--- src/rtl/gry_bin_seq.sv ---
// gry_bin_seq: sequential Gray-to-binary converter.
// Accepts one N-bit Gray word through a valid/ready handshake and resolves
// one binary bit per clock, MSB first. It then holds the result under a
// valid/ready handshake until the consumer takes it. Only one word is in
// flight at a time.
module gry_bin_seq #(
  parameter int N = 8
) (
  input  logic         clk,
  input  logic         rst,
  input  logic         in_valid,
  output logic         in_ready,
  input  logic [N-1:0] gray,
  output logic         out_valid,
  input  logic         out_ready,
  output logic [N-1:0] binary,
  output logic         busy
);

  localparam int IDX_W = $clog2(N);
  localparam logic [IDX_W-1:0] IDX_TOP = IDX_W'(N - 2);

  typedef enum logic [1:0] {
    S_IDLE = 2'd0,
    S_CONV = 2'd1,
    S_DONE = 2'd2
  } state_t;

  state_t           r_state;
  state_t           w_state_next;
  logic [N-1:0]     r_gray;
  logic [N-1:0]     r_work;
  logic [N-1:0]     r_binary;
  logic [IDX_W-1:0] r_idx;

  logic             w_accept;
  logic             w_release;
  logic             w_last;
  logic [IDX_W-1:0] w_idx_up;
  logic             w_bit;
  logic [N-1:0]     w_work_next;

  // Handshake qualifiers and the single-bit XOR step.
  // idx never exceeds N-2, so idx+1 always fits in IDX_W bits.
  assign w_accept  = in_valid && (r_state == S_IDLE);
  assign w_release = out_ready && (r_state == S_DONE);
  assign w_last    = (r_idx == '0);
  assign w_idx_up  = r_idx + IDX_W'(1);
  assign w_bit     = r_work[w_idx_up] ^ r_gray[r_idx];

  // Work word with the current bit resolved; this is what gets committed this cycle.
  always_comb begin
    w_work_next        = r_work;
    w_work_next[r_idx] = w_bit;
  end

  // State register; reset takes effect without waiting for a clock edge.
  always_ff @(posedge clk or posedge rst) begin
    if (rst) begin
      r_state <= S_IDLE;
    end else begin
      r_state <= w_state_next;
    end
  end

  // Next-state logic and the state-decoded handshake/status outputs.
  always_comb begin
    w_state_next = r_state;
    in_ready     = 1'b0;
    out_valid    = 1'b0;
    busy         = 1'b0;
    case (r_state)
      S_IDLE: begin
        in_ready = 1'b1;
        if (w_accept) begin
          w_state_next = S_CONV;
        end
      end
      S_CONV: begin
        busy = 1'b1;
        if (w_last) begin
          w_state_next = S_DONE;
        end
      end
      S_DONE: begin
        out_valid = 1'b1;
        if (w_release) begin
          w_state_next = S_IDLE;
        end
      end
      default: begin
        w_state_next = S_IDLE;
      end
    endcase
  end

  // Datapath: capture on accept, resolve one bit per CONV cycle, and publish on the last bit.
  always_ff @(posedge clk or posedge rst) begin
    if (rst) begin
      r_gray   <= '0;
      r_work   <= '0;
      r_binary <= '0;
      r_idx    <= '0;
    end else begin
      case (r_state)
        S_IDLE: begin
          if (w_accept) begin
            r_gray <= gray;
            // The MSB of the binary value equals the Gray MSB.
            r_work <= {gray[N-1], {(N-1){1'b0}}};
            r_idx  <= IDX_TOP;
          end
        end
        S_CONV: begin
          r_work <= w_work_next;
          if (w_last) begin
            r_binary <= w_work_next;
          end else begin
            r_idx <= r_idx - IDX_W'(1);
          end
        end
        default: begin
          // DONE holds everything until the consumer takes the result.
        end
      endcase
    end
  end

  assign binary = r_binary;

endmodule

--- config.mk ---
export PLATFORM = ihp-sg13g2
export DESIGN_NAME = gry_bin_seq
export DESIGN_NICKNAME = d
export VERILOG_FILES = /design/src/rtl/gry_bin_seq.sv
export SDC_FILE = /design/constraint.sdc
export NUM_CORES = 1
export LEC_CHECK = 0
export ABC_AREA = 1
export BUFFER_PORTS_ARGS = -buffer_cell sg13g2_buf_2
export CAP_MARGIN = 20
export CELL_PAD_IN_SITES_DETAIL_PLACEMENT = 0
export CELL_PAD_IN_SITES_GLOBAL_PLACEMENT = 2
export CORE_MARGIN = 24
export CORE_UTILIZATION = 33
export DETAILED_ROUTE_END_ITERATION = 8
export GPL_TIMING_DRIVEN = 0
export PLACE_DENSITY_LB_ADDON = 0.1
export SLEW_MARGIN = 20
export SYNTH_ARGS = -nofsm -noshare
export SYNTH_HDL_FRONTEND = slang
export SYNTH_SLANG_ARGS = --single-unit
--- constraint.sdc ---
create_clock -name clk -period 1.22 [get_ports clk]
set_clock_uncertainty 0.1 [all_clocks]
set_input_delay 0 -clock clk [delete_from_list [all_inputs] [get_ports clk]]
set_output_delay 0 -clock clk [all_outputs]
set_load 0.02 [all_outputs]
======== Word level (Yosys, flattened, before mapping) ========
Cells that the tools add are included.
word-level totals
  register bits ........................... 29
  input bits .............................. 12
  output and inout port bits .............. 11
  word-level logic and storage cells ...... 47
cells by class
  $add $sub $neg .......................... 2
  magnitude comparators ................... 3
  eq/ne operators ......................... 6
  muxes and demuxes ....................... 19
  bitwise operators ....................... 1
  reduce and logical (&&, ||, !) cells .... 11
operators with widths
  operator             count
  $pmux 8 s2           1
  $bwmux 8             1
  $lt 3x4->1 const B   2
  $mux 8               1
  $ne 2x2->1 const B   4
  $bmux 1 s3           2
  $mux 1               6
  $mux 2               3
  $mux 3               2
  $pmux 2 s3           1
  $pmux 3 s2           1
  $reduce_and 2->1     3
  $reduce_and 3->1     2
  $add 3x1->3 const B  1
  $demux 1 s3          1
  $ge 3x1->1 const B   1
  $logic_and 1x1->1    3
  $logic_not 3->1      1
  $sub 3x1->3 const B  1
  $eq 2x1->1 const B   1
  $eq 2x2->1 const B   1
  $logic_not 2->1      1
  $reduce_bool 2->1    1
  $xor 1x1->1          1

======== Depth between registers and ports, before layout ========
Gate-level depths: netlist of run 1.
  depth after elaboration ................. 6
  mapped depth ............................ 12
  mapped depth without buffers ............ 12

======== Worst setup path before layout of run 1 ========
No wires, ideal clock.
  kind .................................... register to register
  start ................................... register r_idx[1]
  end ..................................... register r_binary[4], in the netlist binary[4]
  library setup time ...................... 127 ps
  arrival time ............................ 908 ps
  data required time ...................... 993 ps
  slack ................................... 85 ps
  stages on the path, launching flop included .. 12
  path buffers ............................ 1
  clock period less this slack ............ 1135 ps
  cell sequence ........................... dfrbpq_1 > buf_8 > nand2_2 > nand2_1 > nand2_2 > nor3_1 > nor2_1 > nand2_2 > nand2_2 > nor2b_2 > nor2_1 > o21ai_1
on the way
  longest elaborated chain between the ends .. 5
  elaborated cells between the ends (all ways) .. 14
  those cells by class .................... add/sub (1); order compare (2); mux (7); bitwise (1); reduce/logical (3)
RTL lines
  element                                                 RTL line  source
  from (decl)                                             34        logic [IDX_W-1:0] r_idx;
  from (signal assigned)                                  119       r_idx <= r_idx - IDX_W'(1);
  $add 3x1->3 (tied with other cells)                     48        assign w_idx_up = r_idx + IDX_W'(1);
  $bmux 1 s3 / $logic_and 1x1->1 (equally long branches)  49, 54
  $mux 1 (on tied branches)                               49, 54
  $xor 1x1->1 / $demux 1 s3 (equally long branches)       49, 54
  $bwmux 8                                                54        w_work_next[r_idx] = w_bit;
  to (signal assigned)                                    117       r_binary <= w_work_next;
  to (decl)                                               33        logic [N-1:0] r_binary;
Several ways; a longest one is shown, not always the timed one. The select of a mux whose other input is x is not followed.
A chain may end at the register's enable or synchronous reset.

======== Worst setup path in the final report of run 1 ========
  start ................................... register r_idx[0]
  end ..................................... register r_binary[0], in the netlist binary[0]
The elaborated chain is that of the path after synthesis.

==> impl_results.html, run 1 <==
<table>
<tr><th>Metric</th><th>Value</th></tr>
<tr><th colspan="2">Route</th></tr>
<tr><td>Number of DRC violations after detailed routing</td><td>0</td></tr>
<tr><td>Via count normalized by instance count</td><td>5.40</td></tr>
<tr><td>Detailed-route wire length</td><td>6.64 mm</td></tr>
<tr><td>First drt pass iteration count</td><td>4</td></tr>
<tr><td>Routed wirelength normalized by instance count</td><td>23.7 um</td></tr>
<tr><td>Iteration-0 DRC Markers</td><td>88</td></tr>
<tr><td>Antenna viol nets, final</td><td>0</td></tr>
<tr><td>Vias post-DR</td><td>1,513</td></tr>
<tr><th colspan="2">Timing</th></tr>
<tr><td>Worst-case hold slack</td><td>196 ps</td></tr>
<tr><td>Pins over their fanout limit</td><td>0</td></tr>
<tr><td>Highest clock rate</td><td>714 MHz</td></tr>
<tr><td>Max-slew violation count</td><td>0</td></tr>
<tr><td>Crit path time final</td><td>1400 ps</td></tr>
<tr><td>Worst slew margin relative to its limit</td><td>89.3%</td></tr>
<tr><td>Worst-margin pin slew</td><td>270 ps</td></tr>
<tr><td>Setup-failing EPs final</td><td>16</td></tr>
<tr><td>Setup TNS Final</td><td>-2340 ps</td></tr>
<tr><td>Worst Slack Setup Final</td><td>-181 ps</td></tr>
<tr><td>Final hold viol count</td><td>0</td></tr>
<tr><td>RSZ-0062 raised after global routing</td><td>yes</td></tr>
<tr><td>Part of the cycle the worst path needs</td><td>115%</td></tr>
<tr><th colspan="2">Yosys</th></tr>
<tr><td>Primary flip-flop cell chosen by synthesis mapping</td><td>dfrbpq_1</td></tr>
<tr><td>Leading cell types by count after synthesis</td><td>nand2_1, dfrbpq_1, nand3_1</td></tr>
<tr><td>Most frequently used cell type in the post-synthesis netlist</td><td>nand2_1</td></tr>
<tr><td>Yosys top cell area share</td><td>48.4%</td></tr>
<tr><td>Top post-synthesis cells by area</td><td>dfrbpq_1, nand2_1, nand3_1</td></tr>
<tr><td>Gate count of the mapped netlist</td><td>201</td></tr>
<tr><td>Post-synth design cell area</td><td>2940 sq um</td></tr>
<tr><td>Count of synthesis-stage warnings from yosys</td><td>1</td></tr>
<tr><td>Fraction of the yosys area taken by sequential cells</td><td>48.4%</td></tr>
<tr><td>Net count after synthesis</td><td>213</td></tr>
<tr><td>Post-synthesis average cell area</td><td>14.6 sq um</td></tr>
<tr><td>Biggest area consumer among synthesized cells</td><td>dfrbpq_1</td></tr>
<tr><td>Number of distinct library cells after synthesis</td><td>25</td></tr>
<tr><td>Yosys reg bits</td><td>29</td></tr>
<tr><th colspan="2">CTS</th></tr>
<tr><td>Clk sink count</td><td>29</td></tr>
<tr><td>Buffers from clock root to sink, at most</td><td>2</td></tr>
<tr><td>Root Buffer Master</td><td>buf_4</td></tr>
<tr><td>TritonCTS clock tree</td><td>done</td></tr>
<tr><td>Insertion delay to the later sink of the worst-skew pair</td><td>220 ps</td></tr>
<tr><td>Clock-pin slew reported for the worst setup and hold paths after clock tree synthesis</td><td>40 ps</td></tr>
<tr><td>Number of H-tree levels</td><td>3</td></tr>
<tr><td>Total clock buffers created by CTS</td><td>9</td></tr>
<tr><th colspan="2">Global route</th></tr>
<tr><td>First-pass GRT wire length</td><td>10.5 mm</td></tr>
<tr><td>Vias in the first global route</td><td>1,652</td></tr>
<tr><td>Maximum number of pins on one net before global-route repair</td><td>9</td></tr>
<tr><td>GRT Residual Overflow</td><td>0</td></tr>
<tr><td>Global router's overall resource usage</td><td>4.89%</td></tr>
<tr><td>Initial antenna violation count</td><td>0</td></tr>
<tr><th colspan="2">Worst setup path</th></tr>
<tr><td>Length in cells of the worst reg-to-reg path</td><td>16</td></tr>
<tr><td>Origin of the critical flop-to-flop path</td><td>r_idx[0]$_DFFE_PP0P_</td></tr>
<tr><td>Critical Path Source</td><td>r_idx[0]$_DFFE_PP0P_</td></tr>
<tr><td>Endpoint of the worst-slack reg-to-reg timing path</td><td>binary[0]$_DFFE_PP0P_</td></tr>
<tr><td>Type of origin of the critical path</td><td>flop</td></tr>
<tr><td>CP endpoint kind</td><td>flop</td></tr>
<tr><td>Worst endpoint required time</td><td>1220 ps</td></tr>
<tr><td>Type of the worst setup path</td><td>reg2reg</td></tr>
<tr><td>Critical path arrival</td><td>1400 ps</td></tr>
<tr><td>Worst setup endpoint</td><td>binary[0]$_DFFE_PP0P_</td></tr>
<tr><td>Flop-to-flop setup slack</td><td>-180 ps</td></tr>
<tr><td>Biggest fanout along the worst timing path</td><td>7</td></tr>
<tr><th colspan="2">Placed design</th></tr>
<tr><td>I/O Buffers</td><td>22</td></tr>
<tr><td>Placed cell count</td><td>234</td></tr>
<tr><td>Pre-CTS setup slack</td><td>-562 ps</td></tr>
<tr><td>Post-detailed-placement half-perimeter wirelength</td><td>4.63 mm</td></tr>
<tr><td>Final RePlAce weighted congestion</td><td>0.463</td></tr>
<tr><td>Post-detailed-placement cell area</td><td>3220 sq um</td></tr>
<tr><th colspan="2">Hold path</th></tr>
<tr><td>Class of the most critical hold timing path</td><td>reg2reg</td></tr>
<tr><th colspan="2">Floorplan</th></tr>
<tr><td>Floorplan core area</td><td>8530 sq um</td></tr>
<tr><td>Ports</td><td>23</td></tr>
<tr><td>Effective utilization at floorplan</td><td>34.4%</td></tr>
<tr><td>Number of placement rows</td><td>24</td></tr>
<tr><td>Die area</td><td>20,300 sq um</td></tr>
<tr><td>Die Y</td><td>142 um</td></tr>
<tr><td>Horizontal die dimension</td><td>142 um</td></tr>
<tr><td>Num tapcells</td><td>0</td></tr>
<tr><th colspan="2">Finish</th></tr>
<tr><td>Post-route cell area</td><td>3970 sq um</td></tr>
<tr><td>Share of cells above drive strength 1</td><td>33.2%</td></tr>
<tr><td>Count of filler cells inserted in the layout</td><td>534</td></tr>
<tr><td>Number of antenna diodes</td><td>0</td></tr>
<tr><td>Final Non-Filler Cells</td><td>280</td></tr>
<tr><td>Layout overhead on the synthesized area</td><td>35.1%</td></tr>
<tr><td>Number of nets in the finished design</td><td>291</td></tr>
<tr><th colspan="2">Pwr</th></tr>
<tr><td>Largest vdd supply drop</td><td>0.0105 V</td></tr>
<tr><td>Leakage power summed over all cells</td><td>310 nW</td></tr>
<tr><td>Cell Pwr Density</td><td>1330 nW/um^2</td></tr>
<tr><th colspan="2">Run status</th></tr>
<tr><td>Failing checks</td><td>setup timing</td></tr>
<tr><td>Status</td><td>complete, but fails checks</td></tr>
<tr><th colspan="2">Run</th></tr>
<tr><td>MaxCap Viol Count</td><td>0</td></tr>
</table>
-- routing by layer --
metal	part of all wire, %	routed length, um	up-vias	global-route usage, %
Metal1	-	-	821	-
Metal2	51	3360	675	11.3
Metal3	48	3180	17	8.48
Metal4	1.5	99	0	0.116
Metal5	0	0	-	0
-- timing repair --
action                                  in CTS  in global routing
setup buffers                               19                  4
endpoints found under the setup margin      19                 25
resized for setup                           41                  9
hold buffers                                12                  0
pin swaps                                   14                  3
endpoints found under the hold margin       11                  0
-- layout make-up --
cell class	instances	area (sq um)	share of cell area, %
clock buffer	9	131	3.29
inverter	23	151	3.80
sequential	29	1430	36.0
multi-input combinational	142	1360	34.2
clock inverter	3	16.3	0.412
timing repair buffer	68	800	20.2
buffer	6	85.3	2.15
-- cell families after synthesis --
| group | synth area share [%] |
|---|---|
| AOI/OAI and AO/OA | 5.68 |
| buffers and inverters | 8.71 |
| DFF | 48.4 |
| muxes | 3.71 |
| and+or+nand+nor | 33.5 |
-- critical path, stage by stage, from the launching register on --
cell and delay, ps:
dfrbpq_2 190, buf_8 80, buf_16 70, nor2_2 90, buf_8 110, nand2_2 50
nand2_2 50, nor2_2 40, nand2_2 30, nand2_2 50, nand2_2 40, nand2_2 80
buf_8 100, buf_1 80, inv_2 30, nand2_2 40, o21ai_1 40
-- where the power goes --
group | internal (mW) | switching, mW
clock | 0.276 | 0.240
combinational | 1.31 | 1.40
sequential | 1.88 | 0.164
-- cells in the final DEF (no fill, tap or decap) --
cell and instances:
nor2_1 14, inv_4 1, nand3_1 25, dfrbpq_2 4
mux2_1 6, buf_16 2, nand2_2 23, inv_8 1
a21oi_2 1, nand2b_2 1, inv_1 20, nand2b_1 2
a21oi_1 2, nor2b_2 1, inv_2 4, o21ai_1 13
buf_4 12, buf_8 6, dfrbpq_1 25, a22oi_1 2
or2_1 4, dlygate4sd3_1 12, nor2b_1 5, buf_2 24
nor2_2 11, buf_1 27, nand2_1 30, nor3_2 2
-- stage by stage --
step	total power, mW	utilization [%]
3_3_place_gp	3.87	36.8
3_5_place_dp	3.94	37.7
6_report	5.28	46.5
4_1_cts	5.19	45.8
5_1_grt	5.65	46.5
2_1_floorplan	3.37	-
-- worst min-delay path by stage --
stage | from | end | cells past startpoint
6_report | binary[4]$_DFFE_PP0P_ | binary[4]$_DFFE_PP0P_ | 2
5_1_grt | gray[1] | r_gray[1]$_DFFE_PP0P_ | 3
4_1_cts | binary[2]$_DFFE_PP0P_ | binary[2]$_DFFE_PP0P_ | 2
3_5_place_dp | gray[4] | r_gray[4]$_DFFE_PP0P_ | 3
3_3_place_gp | gray[4] | r_gray[4]$_DFFE_PP0P_ | 3
2_1_floorplan | gray[4] | r_gray[4]$_DFFE_PP0P_ | 2
-- state kept, by name (all words and copies together), names as in the netlist --
signal	cells
r_work	8
r_gray	8
r_idx	3
r_state	2
binary	8
No activity file was read; power rests on OpenSTA's default activity.
==> run 2, diff against run 1 <==
--- a/config.mk
+++ b/config.mk
@@ -10,7 +10,7 @@
 export CAP_MARGIN = 20
 export CELL_PAD_IN_SITES_DETAIL_PLACEMENT = 0
 export CELL_PAD_IN_SITES_GLOBAL_PLACEMENT = 2
-export CORE_MARGIN = 24
+export CORE_MARGIN = 20
 export CORE_UTILIZATION = 33
 export DETAILED_ROUTE_END_ITERATION = 8
 export GPL_TIMING_DRIVEN = 0
@@ -19,3 +19,4 @@
 export SYNTH_ARGS = -nofsm -noshare
 export SYNTH_HDL_FRONTEND = slang
 export SYNTH_SLANG_ARGS = --single-unit
+export TNS_END_PERCENT = 50
==> run 2 against run 1 <==
  * The flow still finishes with violations (setup timing)
  * Global-route usage is 0.26 points higher
  * Worst hold slack got worse by 0.97 ps
  * Combinational power fell by 6%
  * Largest cell class unchanged
==> impl_results.html, run 2 (synthesis gave the netlist of run 1 again) <==
<table>
<tr><th>Metric</th><th>Value</th></tr>
<tr><th colspan="2">Run</th></tr>
<tr><td>MaxCap Viol Count</td><td>0</td></tr>
<tr><th colspan="2">Worst setup path</th></tr>
<tr><td>Crit-path max cell delay</td><td>200 ps</td></tr>
<tr><td>Length in cells of the worst reg-to-reg path</td><td>13</td></tr>
<tr><td>CP endpoint kind</td><td>flop</td></tr>
<tr><td>Cell with the biggest individual delay on the critical path</td><td>dfrbpq_2</td></tr>
<tr><td>Ordered cell list for the critical path</td><td>buf_8 -&gt; buf_4 -&gt; nand2_2 -&gt; nand2_1 -&gt; nand2_2 -&gt; nor3_2 -&gt; nor2_2 -&gt; nand2_2 -&gt; nand2_2 -&gt; buf_8 -&gt; nor2b_2 -&gt; nor2_1 -&gt; o21ai_1</td></tr>
<tr><td>Most used cell along the critical path</td><td>nand2_2</td></tr>
<tr><td>Critical Path Source</td><td>r_idx[1]$_DFFE_PP0P_</td></tr>
<tr><td>Origin of the critical flop-to-flop path</td><td>r_idx[1]$_DFFE_PP0P_</td></tr>
<tr><td>Critical path arrival</td><td>1410 ps</td></tr>
<tr><td>Biggest fanout along the worst timing path</td><td>8</td></tr>
<tr><td>Type of origin of the critical path</td><td>flop</td></tr>
<tr><td>Type of the worst setup path</td><td>reg2reg</td></tr>
<tr><td>Worst endpoint required time</td><td>1210 ps</td></tr>
<tr><th colspan="2">Timing</th></tr>
<tr><td>Max-slew violation count</td><td>0</td></tr>
<tr><td>Worst Slack Setup Final</td><td>-195 ps</td></tr>
<tr><td>Worst-margin pin slew</td><td>252 ps</td></tr>
<tr><td>RSZ-0062 raised after global routing</td><td>yes</td></tr>
<tr><td>Crit path time final</td><td>1410 ps</td></tr>
<tr><td>Highest clock rate</td><td>707 MHz</td></tr>
<tr><td>Pins over their fanout limit</td><td>0</td></tr>
<tr><td>Final hold viol count</td><td>0</td></tr>
<tr><td>Worst slew margin relative to its limit</td><td>89.9%</td></tr>
<tr><td>Setup-failing EPs final</td><td>16</td></tr>
<tr><td>Part of the cycle the worst path needs</td><td>116%</td></tr>
<tr><td>Setup TNS Final</td><td>-2480 ps</td></tr>
<tr><td>Worst-case hold slack</td><td>195 ps</td></tr>
<tr><th colspan="2">Finish</th></tr>
<tr><td>Total area of multi-input combinational cells</td><td>1340 sq um</td></tr>
<tr><td>Number of nets in the finished design</td><td>280</td></tr>
<tr><td>Count of filler cells inserted in the layout</td><td>527</td></tr>
<tr><td>Area taken by flip-flops and latches</td><td>1420 sq um</td></tr>
<tr><td>Share of cells above drive strength 1</td><td>32.0%</td></tr>
<tr><td>Most frequent cells in the layout</td><td>nand2_1, dfrbpq_1, nand3_1</td></tr>
<tr><td>Layout overhead on the synthesized area</td><td>31.2%</td></tr>
<tr><td>Share of the core filled with cells</td><td>45.2%</td></tr>
<tr><td>Number of antenna diodes</td><td>0</td></tr>
<tr><td>Leading cell type in the layout, fill and taps excluded</td><td>nand2_1</td></tr>
<tr><th colspan="2">Route</th></tr>
<tr><td>Routed wirelength normalized by instance count</td><td>23.1 um</td></tr>
<tr><td>Via count normalized by instance count</td><td>5.55</td></tr>
<tr><td>Antenna viol nets, final</td><td>0</td></tr>
<tr><td>Vias post-DR</td><td>1,493</td></tr>
<tr><td>Number of DRC violations after detailed routing</td><td>0</td></tr>
<tr><td>First drt pass iteration count</td><td>4</td></tr>
<tr><td>Detailed-route wire length</td><td>6.22 mm</td></tr>
<tr><td>Iteration-0 DRC Markers</td><td>36</td></tr>
<tr><th colspan="2">CTS</th></tr>
<tr><td>Buffers from clock root to sink, at most</td><td>2</td></tr>
<tr><td>TritonCTS clock tree</td><td>done</td></tr>
<tr><td>Total clock buffers created by CTS</td><td>9</td></tr>
<tr><td>Root Buffer Master</td><td>buf_4</td></tr>
<tr><td>Number of H-tree levels</td><td>3</td></tr>
<tr><td>Clk sink count</td><td>29</td></tr>
<tr><td>Insertion delay to the later sink of the worst-skew pair</td><td>220 ps</td></tr>
<tr><td>Clock-pin slew reported for the worst setup and hold paths after clock tree synthesis</td><td>40 ps</td></tr>
<tr><th colspan="2">Pwr</th></tr>
<tr><td>Leakage power summed over all cells</td><td>316 nW</td></tr>
<tr><td>Final Power</td><td>5.11 mW</td></tr>
<tr><td>Largest vdd supply drop</td><td>0.00794 V</td></tr>
<tr><td>Cell Pwr Density</td><td>1330 nW/um^2</td></tr>
<tr><th colspan="2">Run status</th></tr>
<tr><td>Status</td><td>complete, but fails checks</td></tr>
<tr><td>Failing checks</td><td>setup timing</td></tr>
<tr><th colspan="2">Hold path</th></tr>
<tr><td>Startpoint of the lowest-slack hold path</td><td>binary[4]$_DFFE_PP0P_</td></tr>
<tr><td>Class of the most critical hold timing path</td><td>reg2reg</td></tr>
<tr><td>Hold depth</td><td>2</td></tr>
<tr><th colspan="2">Floorplan</th></tr>
<tr><td>Die area</td><td>18,000 sq um</td></tr>
<tr><td>Floorplan core area</td><td>8530 sq um</td></tr>
<tr><td>Die Y</td><td>134 um</td></tr>
<tr><td>Horizontal die dimension</td><td>134 um</td></tr>
<tr><td>Number of placement rows</td><td>24</td></tr>
<tr><td>Num tapcells</td><td>0</td></tr>
<tr><td>Ports</td><td>23</td></tr>
<tr><td>Effective utilization at floorplan</td><td>34.4%</td></tr>
<tr><th colspan="2">Global route</th></tr>
<tr><td>First-pass GRT wire length</td><td>9.81 mm</td></tr>
<tr><td>GRT Residual Overflow</td><td>0</td></tr>
<tr><td>Vias in the first global route</td><td>1,610</td></tr>
<tr><td>Maximum number of pins on one net before global-route repair</td><td>9</td></tr>
<tr><td>Global router's overall resource usage</td><td>5.15%</td></tr>
<tr><td>Initial antenna violation count</td><td>0</td></tr>
<tr><th colspan="2">Placed design</th></tr>
<tr><td>Post-detailed-placement half-perimeter wirelength</td><td>4.49 mm</td></tr>
<tr><td>I/O Buffers</td><td>22</td></tr>
<tr><td>Final RePlAce weighted congestion</td><td>0.489</td></tr>
</table>
[run 2: cell types whose count changed in the layout (fill, tap and decap cells not counted), moves of 2 or more]
cell      previous run  this run
nand2_1             30        32
nand2_2             23        21
dfrbpq_2             4         2
dfrbpq_1            25        27
nor2_2              11         9
nor2_1              14        16
buf_1               27        15
buf_4               12        14
[run 2: path summary, 6_finish.rpt]
kind / to / slack, ps
worst max register to register: binary[4]$_DFFE_PP0P_ / -190
max in group asynchronous: binary[4]$_DFFE_PP0P_ / 690
worst min-delay path: binary[4]$_DFFE_PP0P_ / 190
min in group asynchronous: r_work[2]$_DFFE_PP0P_ / 210
worst max-delay path: binary[4]$_DFFE_PP0P_ / -190
worst min register to register: binary[4]$_DFFE_PP0P_ / 190
[run 2: layout make-up]
cell class | count | area share (%)
Buffer | 7 | 2.97
Multi-Input combinational cell | 142 | 34.7
Clock buffer | 9 | 3.39
Clock inverter | 3 | 0.424
Inverter | 23 | 3.86
Sequential cell | 29 | 37.0
Timing Repair Buffer | 56 | 17.7
[run 2: metrics by stage]
| stage | std cells | setup slack (ps) | area (sq um) |
|---|---|---|---|
| finish | 269 | -195 | 3850 |
| global route | 269 | -262 | 3850 |
| CTS | 265 | -152 | 3780 |
| detailed placement | 234 | -522 | 3220 |
| global placement | 223 | -130 | 3140 |
| floorplan | 201 | 84.6 | 2940 |
[run 2: critical path: cells and delay by family, from the launching register on]
kind | cells | cell delay (ps)
buf+inv | 3 | 290
flops | 1 | 200
compound gates | 1 | 80
simple gates | 9 | 630
[run 2: repair_timing]
item	CTS	global route
hold buffers	11	1
resized for setup	32	9
endpoints found under the setup margin	19	26
pin swaps	4	3
endpoints found under the hold margin	10	1
gates cloned	0	0
setup buffers	8	3
[run 2: where the power goes]
group,total [mW],switching [mW],internal [mW]
registers,2.03,0.153,1.88
clock network,0.524,0.247,0.277
logic,2.56,1.33,1.23
total,5.11,1.73,3.38
[run 2: routing by layer]
layer | wire length (um) | track usage, %
Metal5 | 0 | 0
Metal4 | 102 | 0.0797
Metal3 | 3060 | 9.04
Metal2 | 3060 | 11.8
==> run 3, diff against run 2 <==
--- a/config.mk
+++ b/config.mk
@@ -11,7 +11,7 @@
 export CELL_PAD_IN_SITES_DETAIL_PLACEMENT = 0
 export CELL_PAD_IN_SITES_GLOBAL_PLACEMENT = 2
 export CORE_MARGIN = 20
-export CORE_UTILIZATION = 33
+export CORE_UTILIZATION = 30
 export DETAILED_ROUTE_END_ITERATION = 8
 export GPL_TIMING_DRIVEN = 0
 export PLACE_DENSITY_LB_ADDON = 0.1
==> run 3 against run 2 <==
  * The run still ends with setup timing unresolved
  * Final area grew 1.5%
  * Setup slack better by 57 ps
  * Sequential cell count unchanged
  * Maximum frequency rose by 4.2%
  * Global-route usage down 0.36 points
  * Critical path depth grew 1
  * Combinational power about the same
  * First-iteration DRC count up 53%
  * Count of clock-buffer cells in the layout is the same
  * Register-to-register slack better by 60 ps
==> impl_results.html, run 3 (synthesis gave the netlist of run 1 again) <==
<table>
<tr><th>Metric</th><th>Value</th></tr>
<tr><th colspan="2">Run status</th></tr>
<tr><td>Status</td><td>complete, but fails checks</td></tr>
<tr><td>Failing checks</td><td>setup timing</td></tr>
<tr><th colspan="2">Global route</th></tr>
<tr><td>GR Metal3 Demand/Resource</td><td>8.49%</td></tr>
<tr><td>Maximum number of pins on one net before global-route repair</td><td>9</td></tr>
<tr><td>Initial antenna violation count</td><td>0</td></tr>
<tr><td>Global router's overall resource usage</td><td>4.80%</td></tr>
<tr><td>GRT Residual Overflow</td><td>0</td></tr>
<tr><td>First-pass GRT wire length</td><td>9.99 mm</td></tr>
<tr><td>Global routing Metal4 resource utilization</td><td>0%</td></tr>
<tr><td>GRT Max-Usage Layer</td><td>Metal2</td></tr>
<tr><td>Metal2 Use GR</td><td>11.0%</td></tr>
<tr><td>Vias in the first global route</td><td>1,576</td></tr>
<tr><th colspan="2">Hold path</th></tr>
<tr><td>Hold depth</td><td>3</td></tr>
<tr><td>End point of the worst hold path</td><td>r_state[0]$_DFFE_PP0P_</td></tr>
<tr><td>Startpoint of the lowest-slack hold path</td><td>in_valid</td></tr>
<tr><td>Class of the most critical hold timing path</td><td>in2reg</td></tr>
<tr><th colspan="2">Timing</th></tr>
<tr><td>Setup-failing EPs final</td><td>16</td></tr>
<tr><td>Crit path time final</td><td>1360 ps</td></tr>
<tr><td>Highest clock rate</td><td>736 MHz</td></tr>
<tr><td>Pins over their fanout limit</td><td>0</td></tr>
<tr><td>Worst slew margin relative to its limit</td><td>89.6%</td></tr>
<tr><td>Worst-margin pin slew</td><td>261 ps</td></tr>
<tr><td>Max-slew violation count</td><td>0</td></tr>
<tr><td>Setup TNS Final</td><td>-1610 ps</td></tr>
<tr><td>Worst-case hold slack</td><td>0.269 ps</td></tr>
<tr><td>Part of the cycle the worst path needs</td><td>111%</td></tr>
<tr><td>Worst Slack Setup Final</td><td>-138 ps</td></tr>
<tr><td>Final hold viol count</td><td>0</td></tr>
<tr><td>RSZ-0062 raised after global routing</td><td>yes</td></tr>
<tr><th colspan="2">Pwr</th></tr>
<tr><td>Clock network power share</td><td>10.3%</td></tr>
<tr><td>Seq pwr share</td><td>39.8%</td></tr>
<tr><td>Switching power summed over all nets</td><td>1.75 mW</td></tr>
<tr><td>Leakage power summed over all cells</td><td>359 nW</td></tr>
<tr><td>Cell Pwr Density</td><td>1310 nW/um^2</td></tr>
<tr><td>Internal portion of total power</td><td>3.38 mW</td></tr>
<tr><td>Largest vdd supply drop</td><td>0.0105 V</td></tr>
<tr><td>Switching share of power</td><td>34.0%</td></tr>
<tr><td>Comb power frac</td><td>49.9%</td></tr>
<tr><th colspan="2">CTS</th></tr>
<tr><td>Total clock buffers created by CTS</td><td>9</td></tr>
<tr><td>Clk sink count</td><td>29</td></tr>
<tr><td>Clock-pin slew reported for the worst setup and hold paths after clock tree synthesis</td><td>40 ps</td></tr>
<tr><td>Root Buffer Master</td><td>buf_4</td></tr>
<tr><td>TritonCTS clock tree</td><td>done</td></tr>
<tr><td>Insertion delay to the later sink of the worst-skew pair</td><td>220 ps</td></tr>
<tr><td>Buffers from clock root to sink, at most</td><td>2</td></tr>
<tr><td>Number of H-tree levels</td><td>3</td></tr>
<tr><th colspan="2">Route</th></tr>
<tr><td>Detailed-route wire length</td><td>6.36 mm</td></tr>
<tr><td>Vias post-DR</td><td>1,469</td></tr>
<tr><td>Number of DRC violations after detailed routing</td><td>0</td></tr>
<tr><td>Via count normalized by instance count</td><td>5.40</td></tr>
<tr><td>First drt pass iteration count</td><td>4</td></tr>
<tr><td>Routed wirelength normalized by instance count</td><td>23.4 um</td></tr>
<tr><td>Antenna viol nets, final</td><td>0</td></tr>
<tr><td>Iteration-0 DRC Markers</td><td>55</td></tr>
<tr><th colspan="2">Finish</th></tr>
<tr><td>Final Non-Filler Cells</td><td>272</td></tr>
<tr><td>Number of antenna diodes</td><td>0</td></tr>
<tr><td>Number of nets in the finished design</td><td>283</td></tr>
<tr><td>Share of the core filled with cells</td><td>42.0%</td></tr>
<tr><td>Share of cells above drive strength 1</td><td>33.5%</td></tr>
<tr><td>Layout overhead on the synthesized area</td><td>33.1%</td></tr>
<tr><td>Leading cell type in the layout, fill and taps excluded</td><td>nand2_1</td></tr>
<tr><td>Count of filler cells inserted in the layout</td><td>604</td></tr>
<tr><td>Most frequent cells in the layout</td><td>nand2_1, buf_2, nand3_1, dfrbpq_1, inv_1</td></tr>
<tr><th colspan="2">Worst setup path</th></tr>
<tr><td>Worst endpoint required time</td><td>1220 ps</td></tr>
<tr><td>Type of the worst setup path</td><td>reg2reg</td></tr>
<tr><td>Length in cells of the worst reg-to-reg path</td><td>14</td></tr>
<tr><td>Critical path arrival</td><td>1360 ps</td></tr>
<tr><td>Type of origin of the critical path</td><td>flop</td></tr>
<tr><td>Ordered cell list for the critical path</td><td>buf_8 -&gt; buf_16 -&gt; nor2_2 -&gt; buf_2 -&gt; inv_4 -&gt; o21ai_1 -&gt; nor2_1 -&gt; nor2_2 -&gt; nand2_2 -&gt; nand2_2 -&gt; buf_8 -&gt; nor2b_2 -&gt; o21ai_1 -&gt; nand2_1</td></tr>
<tr><td>Flop-to-flop setup slack</td><td>-140 ps</td></tr>
<tr><td>CP endpoint kind</td><td>flop</td></tr>
<tr><td>Crit-path max cell delay</td><td>190 ps</td></tr>
<tr><td>Endpoint of the worst-slack reg-to-reg timing path</td><td>r_work[4]$_DFFE_PP0P_</td></tr>
<tr><td>Biggest fanout along the worst timing path</td><td>6</td></tr>
<tr><td>Cell with the biggest individual delay on the critical path</td><td>dfrbpq_2</td></tr>
<tr><td>Origin of the critical flop-to-flop path</td><td>r_idx[0]$_DFFE_PP0P_</td></tr>
<tr><th colspan="2">Floorplan</th></tr>
<tr><td>Floorplan core area</td><td>9300 sq um</td></tr>
<tr><td>Horizontal die dimension</td><td>139 um</td></tr>
<tr><td>Number of placement rows</td><td>25</td></tr>
<tr><td>Ports</td><td>23</td></tr>
<tr><td>Effective utilization at floorplan</td><td>31.6%</td></tr>
<tr><td>Die area</td><td>19,300 sq um</td></tr>
<tr><td>Die Y</td><td>139 um</td></tr>
<tr><td>Num tapcells</td><td>0</td></tr>
<tr><th colspan="2">Placed design</th></tr>
<tr><td>I/O Buffers</td><td>22</td></tr>
<tr><td>Placed cell count</td><td>234</td></tr>
<tr><td>Final RePlAce weighted congestion</td><td>0.486</td></tr>
<tr><td>Post-detailed-placement half-perimeter wirelength</td><td>4.61 mm</td></tr>
<tr><th colspan="2">Run</th></tr>
<tr><td>MaxCap Viol Count</td><td>0</td></tr>
</table>
## run 3: cell count changes in the layout (fill, tap and decap cells not counted), moves of 3 or more
cell	before	now
buf_1	15	19
buf_2	23	27
buf_4	14	11
dlygate4sd3_1	12	9
inv_4	1	4
## run 3: per-layer routing
metal	routed length, um	up-vias
Metal1	-	807
Metal2	3200	654
Metal3	3130	8
Metal4	31	0
Metal5	0	-
## run 3: final cells by class
type | count | area (sq um) | area share, %
flip-flops and latches | 29 | 1430 | 36.5
multi-input cells | 142 | 1340 | 34.2
repair buffers | 60 | 737 | 18.8
inverters | 23 | 161 | 4.13
clock buffers | 9 | 131 | 3.34
plain buffers | 6 | 99.8 | 2.55
clock inverters | 3 | 16.3 | 0.418
## run 3: power by group through the flow
stage                     Sequential, mW  Clock (mW)  Combinational [mW]
after floorplan                     2.05           0                1.32
after global placement              2.03           0                1.85
after detailed placement            2.03           0                1.91
after CTS                           2.03       0.541                2.38
after global routing                2.08       0.588                2.80
final                               2.04       0.529                2.56
## run 3: worst max-delay path by stage
stage	from	to	slack (ps)	depth (start not counted)
2_1_floorplan	r_idx[1]$_DFFE_PP0P_	binary[4]$_DFFE_PP0P_	80	11
3_3_place_gp	r_idx[0]$_DFFE_PP0P_	binary[2]$_DFFE_PP0P_	-180	9
3_5_place_dp	r_idx[0]$_DFFE_PP0P_	binary[0]$_DFFE_PP0P_	-580	11
4_1_cts	r_idx[0]$_DFFE_PP0P_	binary[4]$_DFFE_PP0P_	-130	15
5_1_grt	r_idx[0]$_DFFE_PP0P_	r_work[4]$_DFFE_PP0P_	-200	14
6_report	r_idx[0]$_DFFE_PP0P_	r_work[4]$_DFFE_PP0P_	-140	14
## run 3: timing repair
item,4_1_cts,5_1_grt
setup buffers,14,4
pin swaps,9,7
resized for setup,35,19
cloned,0,0
endpoints found under the hold margin,10,0
hold buffers,9,0
endpoints found under the setup margin,19,23
## run 3: through the flow
stage	instance area (sq um)	total power, mW	setup slack (ps)
3_3_place_gp	3140	3.88	-180
2_1_floorplan	2940	3.37	84.6
3_5_place_dp	3220	3.94	-584
6_report	3910	5.13	-138
5_1_grt	3910	5.46	-205
4_1_cts	3790	4.96	-132
## run 3: critical path: cells and delay by family, from the launching register on
kind,cells,cell delay [ps]
AO/OA/AOI/OAI,2,170
buffers and inverters,5,380
flip-flops,1,190
AND/OR/NAND/NOR,7,420
